===== src/rtl/dac_sample_pacer_pkg.sv =====
// Shared definitions for the DAC sample pacer: sample width, full-scale code and FSM states.
package dac_sample_pacer_pkg;

   localparam int DAC_W = 10;
   localparam logic [DAC_W-1:0] DAC_FULL_SCALE = 10'h3FF;

   typedef enum logic [1:0] {
      OFF,
      PRIME,
      RUN
   } pacer_state_e;

endpackage


===== src/rtl/dac_sample_fifo.sv =====
// Synchronous FIFO holding DAC samples between the core handshake and the pacing logic.
module dac_sample_fifo
   import dac_sample_pacer_pkg::*;
#(
   parameter int DEPTH = 8
) (
   input  logic                   clk,
   input  logic                   rst_n,
   input  logic                   i_flush,
   input  logic                   i_push,
   input  logic [DAC_W-1:0]       i_data,
   input  logic                   i_pop,
   output logic [DAC_W-1:0]       o_head,
   output logic                   o_full,
   output logic                   o_empty,
   output logic [$clog2(DEPTH):0] o_level
);
   localparam int PTR_W = $clog2(DEPTH);
   localparam int LVL_W = PTR_W + 1;

   logic [DAC_W-1:0] r_mem [DEPTH];
   logic [PTR_W-1:0] r_wrPtr;
   logic [PTR_W-1:0] r_rdPtr;
   logic [LVL_W-1:0] r_level;

   // Storage is not reset; the pointers and level alone decide which entries are valid.
   always_ff @(posedge clk) begin
      if (i_push && !i_flush) begin
         r_mem[r_wrPtr] <= i_data;
      end
   end

   always_ff @(posedge clk or negedge rst_n) begin
      if (!rst_n) begin
         r_wrPtr <= '0;
         r_rdPtr <= '0;
         r_level <= '0;
      end else if (i_flush) begin
         r_wrPtr <= '0;
         r_rdPtr <= '0;
         r_level <= '0;
      end else begin
         if (i_push) begin
            r_wrPtr <= r_wrPtr + 1'b1;
         end
         if (i_pop) begin
            r_rdPtr <= r_rdPtr + 1'b1;
         end
         case ({i_push, i_pop})
            2'b10:   r_level <= r_level + 1'b1;
            2'b01:   r_level <= r_level - 1'b1;
            default: r_level <= r_level;
         endcase
      end
   end

   assign o_head  = r_mem[r_rdPtr];
   assign o_full  = (r_level == LVL_W'(DEPTH));
   assign o_empty = (r_level == '0);
   assign o_level = r_level;

endmodule


===== src/rtl/dac_sample_pacer.sv =====
// Paces buffered core samples onto the DAC D/EN inputs at a fixed programmable rate.
module dac_sample_pacer
   import dac_sample_pacer_pkg::*;
#(
   parameter int DEPTH = 8,
   parameter int DIV_W = 16
) (
   input  logic                   CLK,
   input  logic                   RST_N,
   input  logic                   ENABLE,
   input  logic [DIV_W-1:0]       DIV,
   input  logic [DAC_W-1:0]       IN_DATA,
   input  logic                   IN_VALID,
   output logic                   IN_READY,
   output logic [DAC_W-1:0]       D,
   output logic                   EN,
   output logic [$clog2(DEPTH):0] LEVEL,
   output logic                   UNDERRUN
);
   localparam int LVL_W = $clog2(DEPTH) + 1;

   pacer_state_e     r_state;
   pacer_state_e     w_nextState;
   logic [DIV_W-1:0] r_divCnt;
   logic [DAC_W-1:0] r_d;
   logic             r_en;
   logic             r_underrun;

   logic             w_push;
   logic             w_pop;
   logic             w_flush;
   logic             w_tick;
   logic             w_startRun;
   logic             w_full;
   logic             w_empty;
   logic [DAC_W-1:0] w_head;
   logic [LVL_W-1:0] w_level;

   assign w_push = IN_VALID && !w_full;

   dac_sample_fifo #(
      .DEPTH(DEPTH)
   ) u_fifo (
      .clk    (CLK),
      .rst_n  (RST_N),
      .i_flush(w_flush),
      .i_push (w_push),
      .i_data (IN_DATA),
      .i_pop  (w_pop),
      .o_head (w_head),
      .o_full (w_full),
      .o_empty(w_empty),
      .o_level(w_level)
   );

   always_ff @(posedge CLK or negedge RST_N) begin
      if (!RST_N) begin
         r_state <= OFF;
      end else begin
         r_state <= w_nextState;
      end
   end

   // Dropping ENABLE is checked first so it always beats a tick on the same cycle.
   always_comb begin
      w_nextState = r_state;
      w_pop       = 1'b0;
      w_flush     = 1'b0;
      w_tick      = 1'b0;
      w_startRun  = 1'b0;
      case (r_state)
         OFF: begin
            if (ENABLE) begin
               w_nextState = PRIME;
            end
         end
         PRIME: begin
            if (!ENABLE) begin
               w_nextState = OFF;
               w_flush     = 1'b1;
            end else if (w_level >= LVL_W'(DEPTH / 2)) begin
               w_nextState = RUN;
               w_startRun  = 1'b1;
               w_pop       = 1'b1;
            end
         end
         RUN: begin
            if (!ENABLE) begin
               w_nextState = OFF;
               w_flush     = 1'b1;
            end else if (r_divCnt == '0) begin
               w_tick = 1'b1;
               w_pop  = !w_empty;
            end
         end
         default: begin
            w_nextState = OFF;
         end
      endcase
   end

   always_ff @(posedge CLK or negedge RST_N) begin
      if (!RST_N) begin
         r_divCnt <= '0;
      end else if (w_flush) begin
         r_divCnt <= '0;
      end else if (w_startRun || w_tick) begin
         r_divCnt <= DIV;
      end else if (r_state == RUN) begin
         r_divCnt <= r_divCnt - 1'b1;
      end
   end

   // An empty tick leaves D on the last sample so the analog output holds steady.
   always_ff @(posedge CLK or negedge RST_N) begin
      if (!RST_N) begin
         r_d        <= '0;
         r_en       <= 1'b0;
         r_underrun <= 1'b0;
      end else if (w_flush) begin
         r_d        <= '0;
         r_en       <= 1'b0;
         r_underrun <= 1'b0;
      end else if (w_startRun) begin
         r_d  <= w_head;
         r_en <= 1'b1;
      end else if (w_tick) begin
         if (w_empty) begin
            r_underrun <= 1'b1;
         end else begin
            r_d <= w_head;
         end
      end
   end

   assign IN_READY = !w_full;
   assign D        = r_d;
   assign EN       = r_en;
   assign LEVEL    = w_level;
   assign UNDERRUN = r_underrun;

endmodule


===== config.mk =====
export PLATFORM = asap7
export DESIGN_NAME = dac_sample_pacer
export DESIGN_NICKNAME = d
export VERILOG_FILES = /design/src/rtl/dac_sample_pacer_pkg.sv /design/src/rtl/dac_sample_fifo.sv /design/src/rtl/dac_sample_pacer.sv
export SDC_FILE = /design/constraint.sdc
export NUM_CORES = 1
export LEC_CHECK = 0
export CAP_MARGIN = 20
export CORE_MARGIN = 0.75
export CORE_UTILIZATION = 63
export CORNER = WC
export DETAILED_ROUTE_END_ITERATION = 12
export DONT_BUFFER_PORTS = 1
export HOLD_SLACK_MARGIN = 15.0
export PLACE_DENSITY = 0.8
export SYNTH_ARGS = -nofsm -noshare
export SYNTH_HDL_FRONTEND = slang
export SYNTH_SLANG_ARGS = --single-unit

===== constraint.sdc =====
# times in ps, capacitances in fF
create_clock -name CLK -period 829 [get_ports CLK]
set_input_delay 41.45 -clock CLK [delete_from_list [all_inputs] [get_ports CLK]]
set_output_delay 41.45 -clock CLK [all_outputs]
set_load 1 [all_outputs]

==> Word level (Yosys, flattened, before mapping) <==
Memory sizes are Yosys's and may differ from the RTL's.
Cells that the tools add are included.
{ "op_classes": {"mux": 37, "n_mul": 0, "n_lt_le_gt_ge": 1, "div": 0, "add_sub_neg": 5, "n_reduce_logical": 21, "n_shift": 0, "n_bitwise": 0, "n_eq_ne": 10} }
{ "op_table": {"columns": ["operator", "n"], "rows": [
  ["two-way mux 16 bit", 3],
  ["two-way mux 10 bit", 4],
  ["two-way mux 1 bit", 18],
  ["logical NOT 16 bit", 1],
  ["subtractor 16 x 1 -> 16 bit (second input constant)", 1],
  ["two-way mux 3 bit", 4],
  ["nonzero test 2 bit", 5],
  ["nonzero test 3 bit", 3],
  ["two-way mux 2 bit", 4],
  ["one-hot mux 4 bit (2 select lines)", 1],
  ["adder 3 x 1 -> 3 bit (second input constant)", 2],
  ["one-hot mux 2 bit (3 select lines)", 1],
  ["AND reduction 3 bit", 2],
  ["adder 4 x 1 -> 4 bit (second input constant)", 1],
  ["equality test 2 x 1 -> 1 bit (second input constant)", 2],
  ["equality test 2 bit (second input constant)", 2],
  ["equality test 4 bit (second input constant)", 1],
  [">= comparator 4 x 3 -> 1 bit (second input constant)", 1],
  ["logical NOT 4 bit", 1],
  ["two-way mux 4 bit", 1],
  ["inequality test 2 bit (second input constant)", 2],
  ["subtractor 4 x 1 -> 4 bit (second input constant)", 1],
  ["logical NOT 1 bit", 3],
  ["inequality test 3 x 2 -> 1 bit (second input constant)", 1],
  ["other kinds (8)", 9]
]} }
{ "totals": {"wordCells": 83, "ramBits": 80, "latchBits": 0, "rom_bits": 0, "input_bits": 30, "register_bits": 40, "mem_count": 1} }
{ "memory_table": {"columns": ["name", "depth", "word_bits", "read_ports", "rd_ports_with_merged_regs", "write_ports", "line", "source"], "rows": [
  ["u_fifo.r_mem", 8, 10, 1, 0, 1, "dac_sample_fifo.sv:21", "logic [DAC_W-1:0] r_mem [DEPTH];"]
]} }

==> Logic depth before layout (Yosys ltp) <==
{ "logic_depth": {"word_depth": 8, "depth_mapped": 12} }

==> By module <==
Synthesis repeated with hierarchy kept, for this count alone.
{ "hier_totals": {"hier_cells": 688, "hier_area_um2": 90.571} }
{ "modules_own_cells": {"columns": ["mod", "instances", "area_per_inst_um2", "cells_per_inst"], "rows": [
  ["dac_sample_fifo", 1, 63.102, 493],
  ["dac_sample_pacer", 1, 27.469, 195]
]} }

==> Worst setup path before layout <==
Ideal clock, no wire load.
{ "synth_path": {"path_kind": "flip-flop to flip-flop", "from": "register r_divCnt[0]", "to": "register u_fifo.r_level[2], in the netlist u_fifo.o_level[2]", "arrival_ps": 640.3, "path_slack_ps": 174.9, "n_path_buf": 2, "setup_time_ps": 13.8, "stages_incl_launch_ff": 13, "path_cell_list": "DFFASRHQNx1 > AND5x2 > AND5x1 > BUFx6f > AOI21x1 > BUFx3 > OR3x1 > FAx1 > INVx1 > AND4x1 > AO31x2 > AND4x1 > OR4x1"} }
{ "synth_via": {"elab_chain_len": 7, "elab_cells_between_ends": 9, "cone_classes": "eq/ne: 2; mux: 5; reduce/logical: 2"} }
{ "synth_rtl": {"columns": ["element", "line", "source"], "rows": [
  ["start: declaration", "dac_sample_pacer.sv:24", "logic [DIV_W-1:0] r_divCnt;"],
  ["start signal: assignment", "dac_sample_pacer.sv:110", "r_divCnt <= r_divCnt - 1'b1;"],
  ["logical NOT 16 bit (*)", "dac_sample_pacer.sv:91", "end else if (r_divCnt == '0) begin"],
  ["two-way mux 1 bit (*)", "dac_sample_pacer.sv:91", null],
  ["two-way mux 1 bit (*)", "dac_sample_pacer.sv:88", "if (!ENABLE) begin"],
  ["one-hot mux 1 bit (2 select lines) (*)", "dac_sample_pacer.sv:71", "case (r_state)"],
  ["equality test 2 x 1 -> 1 bit or equality test 2 bit (tied branches)", "dac_sample_fifo.sv:49", "case ({i_push, i_pop})"],
  ["one-hot mux 4 bit (2 select lines)", "dac_sample_fifo.sv:49", null],
  ["two-way mux 4 bit", "dac_sample_fifo.sv:38", "end else if (i_flush) begin"],
  ["end signal: assignment", "dac_sample_fifo.sv:50", "2'b10: r_level <= r_level + 1'b1;"],
  ["end signal: assignment", "dac_sample_fifo.sv:51", "2'b01: r_level <= r_level - 1'b1;"],
  ["end signal: assignment", "dac_sample_fifo.sv:52", "default: r_level <= r_level;"],
  ["end: declaration", "dac_sample_fifo.sv:24", "logic [LVL_W-1:0] r_level;"]
]} }
Every way passes the cells marked *; elsewhere a longest branch is shown, timed or not.
A chain may end at the register's enable or synchronous reset.

==> Worst setup path in the final report <==
Same ends and word-level chain as after synthesis.

==> impl_metrics.prom <==
# TYPE chip_impl_metric gauge
chip_impl_metric{name="setup_viol",unit=""} 0
chip_impl_info{name="critPathMostFrequentCell",value="AND4x1"} 1
chip_impl_metric{name="wl",unit="um"} 1830
chip_impl_metric{name="post_synth.cell_area_avg",unit="sq um"} 0.130
chip_impl_metric{name="post-route-period-util",unit="%"} 79.1
chip_impl_metric{name="htreeDepth",unit=""} 4
chip_impl_metric{name="final-hold-violation-count",unit=""} 0
chip_impl_metric{name="vertical_die_dimension",unit="um"} 13.5
chip_impl_info{name="hp-class",value="in2reg"} 1
chip_impl_metric{name="pin_count_of_the_biggest_net_entering_global_routing",unit=""} 59
chip_impl_metric{name="worst_margin_slew",unit="ps"} 210
chip_impl_metric{name="final_net_count",unit=""} 866
chip_impl_info{name="synth-main-ff-cell",value="DFFHQNx1"} 1
chip_impl_metric{name="grt_util_m2",unit="%"} 28.3
chip_impl_metric{name="grt_pass1_vias",unit=""} 6156
chip_impl_metric{name="multi_input_gate_area",unit="sq um"} 45.0
chip_impl_metric{name="detailroute.via_count",unit=""} 6775
chip_impl_metric{name="worst_clk_skew",unit="ps"} 8.42
chip_impl_metric{name="number_of_placement_rows",unit=""} 44
chip_impl_info{name="cts_tree",value="done"} 1
chip_impl_metric{name="top_level_ports",unit=""} 47
chip_impl_metric{name="layout-area-overhead-vs-synth",unit="%"} 18.0
chip_impl_metric{name="postSynthRegisterBits",unit=""} 120
chip_impl_info{name="timing.critical_path.max_delay_family",value="simple AND/OR/NAND/NOR gates"} 1
chip_impl_metric{name="route.detailed.vias_per_inst",unit=""} 7.24
chip_impl_info{name="critPathLaunchType",value="register"} 1
chip_impl_metric{name="grt.overflow.total",unit=""} 0
chip_impl_info{name="grt_most_used_layer",value="M2"} 1
chip_impl_metric{name="drt_first_pass_iters",unit=""} 4
chip_impl_metric{name="initial_core_util",unit="%"} 63.7
chip_impl_metric{name="fmax",unit="MHz"} 1520
chip_impl_info{name="outcome",value="finished clean"} 1
chip_impl_metric{name="count_of_distinct_cell_types_in_the_synthesized_netlist",unit=""} 35
chip_impl_metric{name="final_max_slew_viol_count",unit=""} 0
chip_impl_metric{name="cts_hold_buffers",unit=""} 115
chip_impl_metric{name="gr-usage-m3",unit="%"} 27.4
chip_impl_info{name="clk_root_buffer_cell",value="BUFx4"} 1
chip_impl_info{name="timing.critical_path.to_type",value="register"} 1
chip_impl_metric{name="largest_fanout_of_any_net_on_the_critical_path",unit=""} 10
chip_impl_metric{name="data_required_time_of_the_worst_path",unit="ps"} 939
chip_impl_metric{name="core_area",unit="sq um"} 142
chip_impl_metric{name="setup-tns-final",unit="ps"} 0
chip_impl_info{name="grt_setup_unrepaired",value="no"} 1
chip_impl_metric{name="synth_async_reset_ratio",unit="%"} 33.3
chip_impl_info{name="criticalPathCategory",value="reg2reg"} 1
chip_impl_info{name="path_cells",value="AND5x2 > AND5x1 > AOI21x1 > OR3x1 > FAx1 > INVx1 > AND4x1 > AO31x2 > AND4x1 > OR4x1"} 1
chip_impl_metric{name="drc_violation_total_after_the_first_tritonroute_iteration",unit=""} 182
chip_impl_metric{name="max_cap_viol_count",unit=""} 0
chip_impl_metric{name="post-dp-hpwl",unit="um"} 1120
chip_impl_metric{name="worstPathArrival",unit="ps"} 765
chip_impl_metric{name="port_buffers",unit=""} 0
chip_impl_info{name="final_cell_mix",value="128 x BUFx2, 117 x AO21x1, 80 x DFFHQNx1, 76 x NOR2x1, 74 x INVx1"} 1
chip_impl_metric{name="post-route-min-period",unit="ps"} 656
chip_impl_info{name="cell_at_the_slowest_stage_of_the_critical_path",value="AND5x1"} 1
chip_impl_metric{name="vdd.ir_drop.worst",unit="V"} 0.00248
chip_impl_metric{name="cellLeakagePower",unit="nW"} 1180
chip_impl_metric{name="clock_sink_count",unit=""} 120
chip_impl_metric{name="globalRouteTotalUtil",unit="%"} 13.0
chip_impl_metric{name="combined_flip_flop_and_latch_cell_area",unit="sq um"} 38.5
chip_impl_metric{name="drive_above_1_share",unit="%"} 32.7
chip_impl_metric{name="global_route_wire_length_before_repair",unit="um"} 2970
chip_impl_metric{name="n_antenna_cell",unit=""} 0
chip_impl_metric{name="floorplan.die_area",unit="sq um"} 182
chip_impl_metric{name="cts_post_setup_buffers_inserted",unit=""} 0
chip_impl_metric{name="worst_hold_slack_across_all_endpoints",unit="ps"} 19.8
chip_impl_metric{name="insertion_delay",unit="ps"} 124
chip_impl_metric{name="cts.reportedPaths.clkPinSlew",unit="ps"} 21
chip_impl_metric{name="fill_cells",unit=""} 616
chip_impl_metric{name="power.density_cell_area",unit="nW/um^2"} 7590
chip_impl_metric{name="wire_per_inst",unit="um"} 1.96
chip_impl_metric{name="synthesis.instances",unit=""} 698
chip_impl_info{name="final_common_cell",value="BUFx2"} 1
chip_impl_metric{name="postRouteAntennaNets",unit=""} 0
chip_impl_metric{name="synth.yosys.warnings",unit=""} 1
chip_impl_metric{name="numCtsBuffers",unit=""} 17
chip_impl_metric{name="cp_num_buf_inv",unit=""} 1
chip_impl_metric{name="grt_use_m4",unit="%"} 4.30
chip_impl_metric{name="synth_sequential_area_ratio",unit="%"} 42.4
chip_impl_metric{name="fin_util",unit="%"} 75.2
chip_impl_metric{name="cell_area_after_technology_mapping",unit="sq um"} 90.8
chip_impl_metric{name="drt_drc_violations_left",unit=""} 0
chip_impl_metric{name="finalWeightedCongestion",unit=""} 0.565
chip_impl_metric{name="crit_path_max_incr_delay",unit="ps"} 121
chip_impl_metric{name="die_w",unit="um"} 13.5
chip_impl_metric{name="relSlewSlack",unit="%"} 34.4
chip_impl_metric{name="maximum_buffer_depth_of_the_clock_tree",unit=""} 2
## metrics by stage
stage               setup WS, ps  power [W]  instances  instance area, sq um
floorplan                    175   0.000575        737                  92.5
global placement             205   0.000595        786                  92.0
detailed placement           187   0.000600        786                  92.0
CTS                          181   0.000806        933                   107
global route                 158   0.000839        936                   107
finish                       173   0.000813        936                   107
## where the power goes
part	internal [W]	leakage [nW]	switching (W)
clock	0.000122	132	0.0000569
combinational	0.000194	719	0.000154
sequential	0.000233	331	0.0000530
total	0.000548	1180	0.000264
## worst reg2reg max path: stages (launching register included)
cell and delay (ps):
DFFASRHQNx1 118, AND5x2 72, AND5x1 121, AOI21x1 39, OR3x1 57, FAx1 53
INVx1 31, AND4x1 33, AO31x2 34, AND4x1 28, OR4x1 57
## synth_stat cells (2+ instances only)
library cell    n  area [sq um]
OA211x2        45          5.25
AND2x2         26          2.27
AO221x1        10          1.46
BUFx3           9         0.787
BUFx2          40          2.92
AO222x2         2         0.350
OAI21x1        12          1.40
AO31x2          2         0.467
AND4x1         19          1.94
DFFASRHQNx1    40          15.2
AO21x1        117          10.2
AO32x1          3         0.350
NAND2x1        47          4.11
OA21x2         24          2.45
AND3x1         16          1.40
AND5x1          8         0.933
OR4x1           2         0.204
OR3x1           8         0.700
NOR2x1         76          6.65
AOI21x1         7         0.816
OR2x2           9         0.787
AO22x1          2         0.262
XNOR2x2         5         0.802
BUFx6f          2         0.292
DFFHQNx1       80          23.3
AOI211x1        5         0.875
INVx1          74          3.24
## worst paths after layout
kind                                         start            endpoint  slack, ps  cells past startpoint
worst min-delay path                        DIV[2]         r_divCnt[2]         20                      4
worst max register to register         r_divCnt[0]   u_fifo.o_level[2]        173                     10
min in group asynchronous                    RST_N         r_divCnt[7]         34                      6
worst min register to register  u_fifo.r_mem[5][0]  u_fifo.r_mem[5][0]         97                      2
worst max-delay path                   r_divCnt[0]   u_fifo.o_level[2]        173                     10
max in group asynchronous                    RST_N                D[3]        742                      6
## state kept, by name, summed over array words and instances, names as in the netlist
signal,count
r_divCnt,16
u_fifo.o_level,4
r_state,2
EN,1
UNDERRUN,1
u_fifo.r_mem,80
u_fifo.r_rdPtr,3
D,10
u_fifo.r_wrPtr,3
## layout make-up
type,count,area share (%)
sequential,120,35.9
clock inverter,6,0.408
inverter,74,3.02
tap,88,2.39
multi-input combinational,452,42.0
timing repair buffer,130,9.02
tie,40,1.63
clock buffer,26,5.58
## metal layers
| metal | part of all wire, % | routed length, um |
|---|---|---|
| M2 | 34 | 631 |
| M3 | 51 | 932 |
| M4 | 13 | 234 |
| M5 | 1.7 | 31 |
| M6 | 0 | 0 |
| M7 | 0 | 0 |
## cells by family (layout without fill, tap and decap cells)
group                    after synthesis  count (layout)  share of synthesized area [%]
AO/OA/AOI/OAI                        231             231                           26.8
adder cells (fa/ha/maj)                1               1                          0.225
XOR/XNOR                               5               5                          0.883
AND/OR/NAND/NOR                      215             215                           21.7
buffers and inverters                125             236                           7.97
other                                  1              40                         0.0482
flip-flops                           120             120                           42.4
(Power assumes the default switching activity.)
